[src/rtl/dsp_pkg.sv]
// Shared DSP defaults: sample/accumulator widths and the accumulate-and-dump state encoding.
package dsp_pkg;

  localparam int IN_WIDTH_DEF  = 16;
  localparam int ACC_WIDTH_DEF = 32;
  localparam int DECIM_W_DEF   = 8;

  typedef enum logic {
    ST_IDLE  = 1'b0,
    ST_ACCUM = 1'b1
  } dump_state_e;

endpackage

[src/rtl/accum_dump_decimator.sv]
// Accumulate-and-dump decimator: sums N signed samples and presents each sum behind a
// one-entry valid/ready holding register with a sticky overrun flag.
module accum_dump_decimator
  import dsp_pkg::*;
#(
  parameter int IN_WIDTH  = IN_WIDTH_DEF,
  parameter int ACC_WIDTH = ACC_WIDTH_DEF,
  parameter int DECIM_W   = DECIM_W_DEF
) (
  input  logic                 clk,
  input  logic                 rst_n,
  input  logic                 clear,
  input  logic [DECIM_W-1:0]   decim_n,
  input  logic                 in_valid,
  input  logic [IN_WIDTH-1:0]  in_data,
  output logic                 out_valid,
  input  logic                 out_ready,
  output logic [ACC_WIDTH-1:0] out_data,
  output logic                 overrun
);

  dump_state_e          state_q, state_d;
  logic [DECIM_W-1:0]   cnt_q, cnt_d;
  logic [DECIM_W-1:0]   n_lat_q, n_lat_d;
  logic [ACC_WIDTH-1:0] acc_q, acc_d;
  logic [ACC_WIDTH-1:0] out_data_q, out_data_d;
  logic                 out_valid_q, out_valid_d;
  logic                 overrun_q, overrun_d;

  logic [DECIM_W-1:0]   n_eff;
  logic [ACC_WIDTH-1:0] sext;
  logic [ACC_WIDTH-1:0] dump_val;
  logic                 dump;

  assign n_eff = (decim_n == '0) ? DECIM_W'(1) : decim_n;
  assign sext  = ACC_WIDTH'($signed(in_data));

  always_comb begin
    state_d     = state_q;
    cnt_d       = cnt_q;
    n_lat_d     = n_lat_q;
    acc_d       = acc_q;
    out_data_d  = out_data_q;
    out_valid_d = out_valid_q;
    overrun_d   = overrun_q;
    dump        = 1'b0;
    dump_val    = acc_q + sext;

    unique case (state_q)
      ST_IDLE: begin
        // A new period starts from the sample alone; any stale acc is not summed in.
        dump_val = sext;
        if (in_valid) begin
          n_lat_d = n_eff;
          acc_d   = sext;
          if (n_eff == DECIM_W'(1)) begin
            dump  = 1'b1;
            cnt_d = '0;
          end else begin
            cnt_d   = DECIM_W'(1);
            state_d = ST_ACCUM;
          end
        end
      end
      ST_ACCUM: begin
        if (in_valid) begin
          acc_d = acc_q + sext;
          cnt_d = cnt_q + DECIM_W'(1);
          if (cnt_q == n_lat_q - DECIM_W'(1)) begin
            dump    = 1'b1;
            cnt_d   = '0;
            state_d = ST_IDLE;
          end
        end
      end
      default: state_d = ST_IDLE;
    endcase

    if (dump) begin
      out_data_d  = dump_val;
      out_valid_d = 1'b1;
      if (out_valid_q && !out_ready) overrun_d = 1'b1;
    end else if (out_valid_q && out_ready) begin
      out_valid_d = 1'b0;
    end

    // Flush wins over everything computed above; held output data and n_lat are kept.
    if (clear) begin
      state_d     = ST_IDLE;
      cnt_d       = '0;
      acc_d       = '0;
      n_lat_d     = n_lat_q;
      out_data_d  = out_data_q;
      out_valid_d = 1'b0;
      overrun_d   = 1'b0;
    end
  end

  always_ff @(posedge clk or negedge rst_n) begin
    if (!rst_n) begin
      state_q     <= ST_IDLE;
      cnt_q       <= '0;
      n_lat_q     <= DECIM_W'(1);
      acc_q       <= '0;
      out_data_q  <= '0;
      out_valid_q <= 1'b0;
      overrun_q   <= 1'b0;
    end else begin
      state_q     <= state_d;
      cnt_q       <= cnt_d;
      n_lat_q     <= n_lat_d;
      acc_q       <= acc_d;
      out_data_q  <= out_data_d;
      out_valid_q <= out_valid_d;
      overrun_q   <= overrun_d;
    end
  end

  assign out_valid = out_valid_q;
  assign out_data  = out_data_q;
  assign overrun   = overrun_q;

endmodule

[config.mk]
export PLATFORM = asap7
export DESIGN_NAME = accum_dump_decimator
export DESIGN_NICKNAME = d
export VERILOG_FILES = /design/src/rtl/dsp_pkg.sv /design/src/rtl/accum_dump_decimator.sv
export SDC_FILE = /design/constraint.sdc
export NUM_CORES = 1
export LEC_CHECK = 0
export BUFFER_PORTS_ARGS = -buffer_cell BUFx2_ASAP7_75t_R
export CAP_MARGIN = 40
export CORE_ASPECT_RATIO = 1.75
export CORE_MARGIN = 1
export CORE_UTILIZATION = 68
export CORNER = WC
export CTS_BUF_LIST = BUFx4_ASAP7_75t_R
export DETAILED_ROUTE_END_ITERATION = 10
export HOLD_SLACK_MARGIN = 15.0
export PLACE_DENSITY = 0.87
export SLEW_MARGIN = 30
export SYNTH_ARGS = -nofsm -noshare
export SYNTH_HDL_FRONTEND = slang
export SYNTH_SLANG_ARGS = --single-unit
[constraint.sdc]
# times in ps, capacitances in fF
create_clock -name clk -period 1140 [get_ports clk]
set_clock_uncertainty 15 [all_clocks]
set_input_delay 114 -clock clk [delete_from_list [all_inputs] [get_ports clk]]
set_output_delay 114 -clock clk [all_outputs]
set_load 2 [all_outputs]
# [After elaboration in Yosys (flattened, before gate mapping)]
# Index checks and enable logic that the tools add are counted.
[totals] register_bits=83 input_bits=29 output_inout_bits=34
[classes] add_sub_neg=3 n_eq_ne=4 muxes=29 bitwise_logic=2 reduce_logical=11
[ops] op="32-bit 2-to-1 mux" count=4
[ops] op="32-bit one-hot mux with 2 select lines" count=1
[ops] op="8-bit 2-to-1 mux" count=5
[ops] op="32-bit adder" count=1
[ops] op="1-bit 2-to-1 mux" count=16
[ops] op="8-bit one-hot mux with 2 select lines" count=1
[ops] op="8-bit by 1-bit adder with 8-bit output (second input constant)" count=1
[ops] op="8-bit by 1-bit equality test with 1-bit output (second input constant)" count=1
[ops] op="8-bit equality test" count=1
[ops] op="8-bit logical NOT" count=1
[ops] op="8-bit by 1-bit subtractor with 8-bit output (second input constant)" count=1
[ops] op="3-bit != test (second input constant)" count=2
[ops] op="2-bit AND reduction" count=3
[ops] op="1-bit one-hot mux with 2 select lines" count=2
[ops] op="2-bit nonzero test" count=2
[ops] op="3-bit AND reduction" count=1
[ops] op="3-bit nonzero test" count=1
[ops] op="1-bit logical AND" count=2
[ops] op="1-bit NOT" count=2
[ops] op="1-bit logical NOT" count=1

# [Depth between registers and ports, before layout]
# Gate-level depths: netlist (run 1).
[depth] ltp_word=8 depth_mapped=12 ltp_nobuf=11

# [Worst setup path after synthesis (run 1)]
# OpenSTA, ideal clock, no wires.
[synth_timing] path_kind="input-to-reg" startpoint="in in_data[0]" endpoint="reg out_data_q[22], in the netlist out_data[22]" setup_time_ps=11.2 arrival_ps=670.1 t_required_ps=1113.8 setup_slack_ps=443.7 path_stages=12 n_path_buf=1 path_cell_list="INVx1 > NOR2x1 > FAx1 > INVx1 > MAJx2 > AOI221x1 > NOR3x1 > OA211x2 > OR4x1 > AO21x1 > OA211x2 > BUFx2"
[synth_via] elab_chain_cells=2
[synth_lines] element="start, declared" line_no="accum_dump_decimator.sv:15" text="input logic [IN_WIDTH-1:0] in_data,"
[synth_lines] element="32-bit adder" line_no="accum_dump_decimator.sv:47" text="dump_val = acc_q + sext;"
[synth_lines] element="32-bit 2-to-1 mux" line_no="accum_dump_decimator.sv:49" text="unique case (state_q)"
[synth_lines] element="end signal, assigned" line_no="accum_dump_decimator.sv:113" text="out_data_q <= out_data_d;"
[synth_lines] element="end, declared" line_no="accum_dump_decimator.sv:26" text="logic [ACC_WIDTH-1:0] out_data_q, out_data_d;"
# Every way passes these cells.
# A chain may end at the register's enable or synchronous reset.

# [Final worst setup path (run 1)]
[layout_timing] startpoint="reg n_lat_q[0]" endpoint="reg out_data_q[21], in the netlist out_data[21]"
[layout_via] elab_chain_cells=6
[layout_lines] element="start, declared" line_no="accum_dump_decimator.sv:24" text="logic [DECIM_W-1:0] n_lat_q, n_lat_d;"
[layout_lines] element="start signal, assigned" line_no="accum_dump_decimator.sv:111" text="n_lat_q <= n_lat_d;"
[layout_lines] element="8-bit by 1-bit subtractor with 8-bit output" line_no="accum_dump_decimator.sv:69" text="if (cnt_q == n_lat_q - DECIM_W'(1)) begin"
[layout_lines] element="8-bit equality test" line_no="accum_dump_decimator.sv:69"
[layout_lines] element="1-bit 2-to-1 mux" line_no="accum_dump_decimator.sv:69"
[layout_lines] element="1-bit 2-to-1 mux" line_no="accum_dump_decimator.sv:66" text="if (in_valid) begin"
[layout_lines] element="1-bit one-hot mux with 2 select lines" line_no="accum_dump_decimator.sv:49"
[layout_lines] element="2-bit AND reduction (no source line)"
# Every way passes these cells.

==> flow_summary.ini, run 1 <==
[global_route]
grt_pass1_wl_mm = 4.314
grt_pass1_vias = 8934
grt_overflow_total = 0
track_usage_pct = 14.82
grt_max_degree = 53

[logic_synthesis]
ys_types = 40
yosysTopAreaCell = DFFASRHQNx1
yosysSeqAreaShare_pct = 26.82
yosysWarnings = 1
yosys_register_bits = 83
yosys.area.top_type_share_pct = 26.82
avgSynthCellArea_um2 = 0.1217
yosys-top-cells-area = DFFASRHQNx1 (27%), AO21x1 (5.2%), XNOR2x2 (4.8%), BUFx2 (4.7%), OA21x2 (4.5%)
synthCells = 964
syn_area_um2 = 117.3

[clock_tree]
cts_post_setup_buffers_inserted = 0
clockRootBuffer = BUFx4
cts_tree = done
clk_pin_slew_ps = 47
cts_sinks = 83
cts_buffer_depth = 2
htree_levels = 3
numCtsBuffers = 9
hold_buffers = 0
cts-resized-gates = 0
clock_latency_ps = 101

[worst_setup_path]
start_kind = register
crit_type = reg2reg
cp.required_ps = 1217
end_kind = register
cp.arrival_ps = 874
reg2reg_slack_ps = 343
cp_max_fo = 30

[placed_design]
portBuffers = 62
dp.cells = 1169
dp_hpwl_mm = 2.082
routabilityCongestion = 0.6476
place_ws_ps = 365.9

[pwr]
power_mw = 0.2337
ir_worst_vdd_v = 0.0008244
total_leakage_power_nw = 1272
power_density_nw_per_um2 = 1836

[floorplan]
dieArea_um2 = 231.1
rows = 64
coreArea_um2 = 170.8
initial_utilization_pct = 68.69
dieWidth_um = 11.93
fp.dieH_um = 19.37
ios = 63

[route]
wirelength_mm = 2.759
wl_per_cell_um = 2.320
dr_wl_m4_um = 311
dr.pass1.iters = 4
drtIter0Drc = 237
viasPerCell = 8.044
drc = 0
m3_length_mm = 1.562
vias = 9564
m2_length_um = 726
drt.antenna.violating_nets = 0

[finish]
multiInputGateArea_um2 = 74.94
drive_above_1_share_pct = 29.12
diodes = 0
nets = 1086
num-fill-cells = 937
areaGrowthSynthToFinish_pct = 8.527
regArea_um2 = 31.46
stdcell_count = 1189
final_cell_mix = INVx1 (110), DFFASRHQNx1 (83), TIEHIx1 (83), AO21x1 (70), BUFx2 (66)
final_common_cell = INVx1

[timing]
fin_ws_ps = 343.0
rsz0062_at_grt = false
timing.final.crit_share_pct = 69.92
worstMarginPinSlew_ps = 210.6
finalSetupTns_ps = 0
post-route-min-period_ps = 797.0
setup_violations = 0
maxSlewHeadroom_pct = 34.18
max_freq_mhz = 1255
final_max_slew_viol_count = 0
hold_viol = 0
hold_slack_ps = 23.59

[hold_path]
worst_hold_path_type = in2reg

[flow_run]
cap_violations = 0

[status]
outcome = finished, final reports clean
-- final cells by class --
type / count / area share (%)
multi-input combinational: 689 / 58.87
sequential: 83 / 24.72
timing repair buffer: 78 / 5.120
inverter: 112 / 3.871
tap: 128 / 2.932
tie: 83 / 2.852
clock inverter: 7 / 0.9163
clock buffer: 9 / 0.7216
-- path summary, 6_finish.rpt --
path	startpoint	cells after the start	end
setup / recovery	n_lat_q[0]	9	out_data[21]
hold / removal	decim_n[5]	2	n_lat_q[5]
setup reg to reg	n_lat_q[0]	9	out_data[21]
hold reg to reg	overrun	1	overrun
max in group asynchronous	rst_n	2	acc_q[13]
min in group asynchronous	rst_n	1	cnt_q[2]
-- metrics by stage --
stage | utilization [%] | cell area, um2
after floorplan | - | 120.9
after global placement | 72.55 | 123.9
final | 74.55 | 127.3
after CTS | 74.27 | 126.8
after detailed placement | 73.04 | 124.7
after global routing | 74.55 | 127.3
-- per-layer routing --
layer	global-route usage, %	part of all wire [%]	up-vias
M1	-	-	3515
M2	27.65	26	5151
M3	35.09	57	758
M4	2.856	11	138
M5	5.561	5.7	2
M6	0	0	0
M7	0	0	-
-- power by group --
part / switching [mW] / total, mW / internal (mW)
combinational: 0.0551 / 0.108 / 0.0515
clock: 0.0282 / 0.0428 / 0.0146
sequential: 0.0147 / 0.0832 / 0.0683
-- cells in the mapped netlist --
cell type	count
OR2x2	20
XOR2x2	3
AOI22x1	8
NAND3x1	10
BUFx2	75
BUFx3	2
XNOR2x2	35
OA211x2	37
AND2x2	51
OR5x1	12
OA21x2	52
AOI21x1	30
INVx2	1
DFFASRHQNx1	83
AND3x1	42
INVx1	111
AOI211x1	10
AO211x2	2
AND4x1	14
AO221x1	22
AO21x1	70
FAx1	1
AO22x1	13
TIEHIx1	1
BUFx6f	2
OAI21x1	20
NAND2x1	56
OA222x2	1
OAI22x1	1
AOI221x1	5
XNOR2x1	1
AND5x1	12
OA31x2	4
NOR3x1	14
OR4x1	33
AO32x1	5
OA22x2	2
NOR2x1	47
MAJx2	6
OR3x1	50
-- sequential cells by signal, summed over array words and instances (netlist names) --
register / count
cnt_q: 8
state_q: 1
n_lat_q: 8
overrun: 1
out_valid: 1
out_data: 32
acc_q: 32
-- logic make-up after synthesis --
kind of cell               synth area share [%]
DFF                                       26.82
other                                   0.03729
AOI/OAI and AO/OA                         28.10
buffers and inverters                     9.248
xor gates and xnor gates                  5.345
and+or+nand+nor                           29.60
adders and majority gates                0.8452
-- worst max-delay path, stage by stage (launching register included) --
cell	delay (ps)
DFFASRHQNx1	130
AND4x1	76
XNOR2x2	61
OR3x1	44
OA211x2	59
OA31x2	92
BUFx5	95
OR2x2	77
OR4x1	63
OA211x2	54
(Power assumes the default switching activity.)
==> inputs of run 2 (changes only) <==
--- a/config.mk
+++ b/config.mk
@@ -5,16 +5,17 @@
 export SDC_FILE = /design/constraint.sdc
 export NUM_CORES = 1
 export LEC_CHECK = 0
+export ABC_AREA = 1
 export BUFFER_PORTS_ARGS = -buffer_cell BUFx2_ASAP7_75t_R
 export CAP_MARGIN = 40
 export CORE_ASPECT_RATIO = 1.75
 export CORE_MARGIN = 1
-export CORE_UTILIZATION = 68
+export CORE_UTILIZATION = 57
 export CORNER = WC
 export CTS_BUF_LIST = BUFx4_ASAP7_75t_R
 export DETAILED_ROUTE_END_ITERATION = 10
 export HOLD_SLACK_MARGIN = 15.0
-export PLACE_DENSITY = 0.87
+export PLACE_DENSITY = 0.78
 export SLEW_MARGIN = 30
 export SYNTH_ARGS = -nofsm -noshare
 export SYNTH_HDL_FRONTEND = slang
==> constraint.sdc (replaced) <==
# times in ps, capacitances in fF
create_clock -name clk -period 660 [get_ports clk]
set_clock_uncertainty 15 [all_clocks]
set_input_delay 66 -clock clk [delete_from_list [all_inputs] [get_ports clk]]
set_output_delay 66 -clock clk [all_outputs]
set_load 2 [all_outputs]
==> flow_summary.ini, run 2 <==
[worst_setup_path]
start_kind = register
cp_slowest_cell = DFFASRHQNx1
cp.required_ps = 711
cp_cell_sequence = NAND2x2, NOR2x2, XOR2x2, NAND2x1, NAND2x1, NOR2x1, NAND3x1, AOI21x1, BUFx2, AND2x2, NAND2x1, NAND2x1
cpMostUsedCell = NAND2x1
end_kind = register
slowest_delay_ps = 127
crit_type = reg2reg
cp.arrival_ps = 676
cp_max_fo = 11

[logic_synthesis]
synthArstFlopShare_pct = 100.0
yosys-top-cells-count = INVx1 (157), NAND2x1 (129), OAI21x1 (110)
synth_comb_area_leader = compound AO/OA/AOI/OAI gates
synth-compound-area-share_pct = 27.06
yosysWarnings = 1
synth_xor_area_share_pct = 10.85
synthCells = 892
syn_area_um2 = 109.4
yosysTopAreaCell = DFFASRHQNx1
synthSimpleGateAreaFrac_pct = 24.88
yosys_register_bits = 83
yosysSeqAreaShare_pct = 28.75
yosysMostFrequentCell = INVx1
ys_types = 29
yosys.area.top_type_share_pct = 28.75
yosys-top-cells-area = DFFASRHQNx1 (29%), OAI21x1 (12%), NAND2x1 (10%), AOI21x1 (7.7%), NOR2x1 (7.7%)
synth_fa_ha_area_share_pct = 0.1865
synthFlopType = DFFASRHQNx1
avgSynthCellArea_um2 = 0.1227

[timing]
hold_slack_ps = 21.92
worstMarginPinSlew_ps = 213.1
rsz0062_at_grt = false
post-route-min-period_ps = 624.5
final_max_slew_viol_count = 0
timing.final.crit_share_pct = 94.62
finalSetupTns_ps = 0
hold_viol = 0
maxSlewHeadroom_pct = 33.41
setup_violations = 0
max_freq_mhz = 1601

[clock_tree]
clock_latency_ps = 96
clockRootBuffer = BUFx4
cts_tree = done
cts-resized-gates = 0
numCtsBuffers = 9
clk_pin_slew_ps = 41
cts_buffer_depth = 2
htree_levels = 3
cts_post_setup_buffers_inserted = 0
hold_buffers = 20
cts_sinks = 83

[route]
dr.pass1.iters = 3
wirelength_mm = 2.195
drtIter0Drc = 121
viasPerCell = 6.417
wl_per_cell_um = 1.843
drt.antenna.violating_nets = 0
drc = 0
vias = 7643

[floorplan]
ios = 63
dieWidth_um = 12.47
fp.dieH_um = 20.33
coreArea_um2 = 188.5
rows = 67
initial_utilization_pct = 58.04
dieArea_um2 = 253.6

[pwr]
power_switching_mw = 0.1709
pwr-share-clk_pct = 17.1
power_density_nw_per_um2 = 3222
swShare_pct = 42.92
p_int_mw = 0.2261
total_leakage_power_nw = 1144
sequentialPowerShare_pct = 32.9
ir_worst_vdd_v = 0.001959
power_frac_comb_pct = 50.0

[finish]
final_cell_mix = INVx1 (154), NAND2x1 (129), OAI21x1 (110), NOR2x1 (96), BUFx2 (87)
num-fill-cells = 1066
regArea_um2 = 31.46
drive_above_1_share_pct = 21.85
final_common_cell = INVx1
diodes = 0
fin_util_pct = 65.53
areaGrowthSynthToFinish_pct = 12.91
nets = 1082
multiInputGateArea_um2 = 68.91
stdcell_count = 1191

[placed_design]
dp.cells = 1155
routabilityCongestion = 0.5740
portBuffers = 62
dp_hpwl_mm = 1.817

[global_route]
grt_max_degree = 42
track_usage_pct = 11.01
grt_overflow_total = 0
grt_pass1_wl_mm = 3.528
grt_pass1_vias = 7366

[status]
outcome = finished, final reports clean

[flow_run]
cap_violations = 0

[hold_path]
worst_hold_path_type = in2reg
run 2: critical path, delay by kind of cell (launching register included):
family,cells,cell delay (ps)
AO/OA/AOI/OAI,1,32
XOR/XNOR,1,50
buffers and inverters,1,79
flip-flops,1,127
AND/OR/NAND/NOR,9,286
run 2: worst paths after layout:
| path | to | startpoint | slack [ps] | cells past startpoint |
|---|---|---|---|---|
| worst max-delay path | out_data[9] | n_lat_q[0] | 35 | 12 |
| worst min-delay path | acc_q[29] | in_valid | 22 | 3 |
| worst max register to register | out_data[9] | n_lat_q[0] | 35 | 12 |
| worst min register to register | out_data[2] | out_data[2] | 66 | 1 |
| max in group asynchronous | acc_q[30] | rst_n | 443 | 4 |
| min in group asynchronous | out_data[7] | rst_n | 28 | 3 |
run 2: cells by family after synthesis:
| family | Yosys count |
|---|---|
| DFF | 83 |
| other | 1 |
| xor gates and xnor gates | 74 |
| AOI/OAI and AO/OA | 257 |
| adders and majority gates | 1 |
| buffers and inverters | 184 |
| and+or+nand+nor | 292 |
run 2: power by group through the flow:
stage	logic (mW)	registers, mW	clock network (mW)
floorplan	0.159	0.132	0
global placement	0.196	0.133	0
detailed placement	0.197	0.134	0
CTS	0.200	0.131	0.0691
global route	0.209	0.132	0.0723
finish	0.199	0.131	0.0681
run 2: area by class of cell:
type,count,area share [%]
clock buffer,12,0.9913
multi-input combinational,624,55.77
tap,134,3.163
tie,83,2.938
sequential,83,25.47
clock inverter,4,0.2714
inverter,157,5.594
timing repair buffer,94,5.806
run 2: routing by layer:
metal | up-vias | GRT usage (%) | wire (um)
M1 | 3057 | - | -
M2 | 4258 | 21.17 | 704
M3 | 288 | 27.05 | 1305
M4 | 40 | 1.876 | 136
M5 | 0 | 2.408 | 49
M6 | 0 | 0 | 0
M7 | - | 0 | 0
run 2: stage by stage:
stage	setup slack, ps	power, mW	instance area (um2)
after floorplan	101.1	0.2907	113.0
after global placement	49.33	0.3294	120.5
after detailed placement	42.74	0.3313	120.5
after CTS	39.13	0.4000	123.6
after global routing	14.47	0.4138	123.6
final	35.48	0.3981	123.6
==> inputs of run 3 (changes only) <==
--- a/config.mk
+++ b/config.mk
@@ -8,9 +8,11 @@
 export ABC_AREA = 1
 export BUFFER_PORTS_ARGS = -buffer_cell BUFx2_ASAP7_75t_R
 export CAP_MARGIN = 40
+export CELL_PAD_IN_SITES_DETAIL_PLACEMENT = 1
+export CELL_PAD_IN_SITES_GLOBAL_PLACEMENT = 1
 export CORE_ASPECT_RATIO = 1.75
 export CORE_MARGIN = 1
-export CORE_UTILIZATION = 57
+export CORE_UTILIZATION = 45
 export CORNER = WC
 export CTS_BUF_LIST = BUFx4_ASAP7_75t_R
 export DETAILED_ROUTE_END_ITERATION = 10
==> flow_summary.ini, run 3 (synthesis gave the netlist of run 2 again) <==
[status]
outcome = finished, final reports clean

[global_route]
grt_overflow_total = 0
grt_pass1_vias = 7686
grt_max_degree = 43
track_usage_pct = 9.982
grt_pass1_wl_mm = 3.892

[floorplan]
ios = 63
rows = 76
dieWidth_um = 13.79
fp.dieH_um = 22.63
coreArea_um2 = 240.5
dieArea_um2 = 312.0
initial_utilization_pct = 45.51

[pwr]
pwr-share-clk_pct = 17.2
power_switching_mw = 0.1740
ir_worst_vdd_v = 0.001080
power_frac_comb_pct = 50.1
total_leakage_power_nw = 1156
power_density_nw_per_um2 = 3222
swShare_pct = 43.31
sequentialPowerShare_pct = 32.6
p_int_mw = 0.2266

[worst_setup_path]
critPathLaunch = acc_q[0]
cp.required_ps = 707
cp_max_fo = 4
reg2regPathDepth = 14
reg2reg_from = acc_q[0]
crit_type = reg2reg
cp.arrival_ps = 657
end_kind = register
cp_slowest_cell = DFFASRHQNx1
start_kind = register
cpMostUsedCell = INVx1
cp_cell_sequence = INVx1, NAND2x1, INVx1, FAx1, INVx1, OAI21x1, AO21x1, INVx1, NAND2x1, NAND2x1, AOI21x1, XOR2x2, AOI21x1, OAI21x1
slowest_delay_ps = 103

[timing]
finalSetupTns_ps = 0
setup_violations = 0
maxSlewHeadroom_pct = 31.57
final_max_slew_viol_count = 0
max_freq_mhz = 1640
timing.final.crit_share_pct = 92.39
hold_viol = 0
rsz0062_at_grt = false
post-route-min-period_ps = 609.8
worstMarginPinSlew_ps = 219.0
fin_ws_ps = 50.25

[route]
dr.pass1.iters = 3
drt.antenna.violating_nets = 0
drc = 0
dr_wl_m4_um = 111
wl_per_cell_um = 2.039
drtIter0Drc = 99
viasPerCell = 6.319
vias = 7677
m2_length_um = 834
wirelength_mm = 2.477
m3_length_mm = 1.485

[finish]
diodes = 0
final_common_cell = INVx1
num-fill-cells = 1814
nets = 1088
stdcell_count = 1215
drive_above_1_share_pct = 22.20
areaGrowthSynthToFinish_pct = 13.99
fin_util_pct = 51.87
final_cell_mix = INVx1 (155), NAND2x1 (129), OAI21x1 (110), NOR2x1 (96), BUFx2 (90)
fin_area_um2 = 124.7

[placed_design]
routabilityCongestion = 0.5596
place_area_um2 = 121.4
dp.cells = 1176
dp_hpwl_mm = 2.062
portBuffers = 62
place_ws_ps = 36.68

[hold_path]
min_from = clear
worst_hold_path_type = in2reg
min_path_cells = 3

[clock_tree]
cts_tree = done
numCtsBuffers = 9
clockRootBuffer = BUFx4
clock_latency_ps = 100
cts_post_setup_buffers_inserted = 0
cts_buffer_depth = 2
htree_levels = 3
cts_sinks = 83
clk_pin_slew_ps = 39

[flow_run]
cap_violations = 0
## run 3: cell count changes in the layout (fill, tap and decap cells not counted), moves of 2 or more
cell / previous run / this run
BUFx2: 87 / 90
BUFx4f: 0 / 2
BUFx6f: 3 / 5
INVx2: 4 / 2
## run 3: path summary, 6_finish.rpt
| check | end | slack (ps) |
|---|---|---|
| worst max-delay path | acc_q[20] | 50 |
| worst min-delay path | overrun | 22 |
| worst max register to register | acc_q[20] | 50 |
| worst min register to register | out_data[0] | 67 |
| max in group asynchronous | overrun | 519 |
| min in group asynchronous | n_lat_q[0] | 46 |
## run 3: stage by stage
step           hold slack [ps]  total power, mW
2_1_floorplan            8.158           0.2907
3_5_place_dp             68.08           0.3346
3_3_place_gp             68.20           0.3320
4_1_cts                  16.13           0.4055
6_report                 22.04           0.4018
5_1_grt                  18.75           0.4193
## run 3: repair_timing
action	4_1_cts	5_1_grt
endpoints found under the hold margin	54	0
hold buffers	23	0
setup endpoints to repair	0	1
## run 3: final cells by class
type,instances,area (um2),share of cell area [%]
flip-flops and latches,83,31.46,25.22
inverters,157,6.896,5.529
well taps,152,4.432,3.553
clock inverters,4,0.3208,0.2572
tie cells,83,3.630,2.911
clock buffers,12,1.225,0.9819
multi-input cells,624,68.96,55.29
repair buffers,100,7.800,6.254
## run 3: critical path: cells and delay by family, from the launching register on
family                   cells  cell delay (ps)
flip-flops                   1              103
buffers and inverters        4              118
AND/OR/NAND/NOR              3               95
adder cells (fa/ha/maj)      1               30
AO/OA/AOI/OAI                5              155
XOR/XNOR                     1               54
## run 3: routing by layer
layer	track usage, %	up-vias	part of all wire, %
M1	-	3069	-
M2	18.14	4383	34
M3	25.11	196	60
M4	2.055	29	4.5
M5	2.257	0	1.9
M6	0	0	0
M7	0	-	0
## run 3: power groups by stage
stage	Sequential (mW)	Clock (mW)	Combinational [mW]
floorplan	0.132	0	0.159
global placement	0.133	0	0.199
detailed placement	0.134	0	0.201
CTS	0.131	0.0709	0.203
global route	0.133	0.0741	0.213
finish	0.131	0.0693	0.201
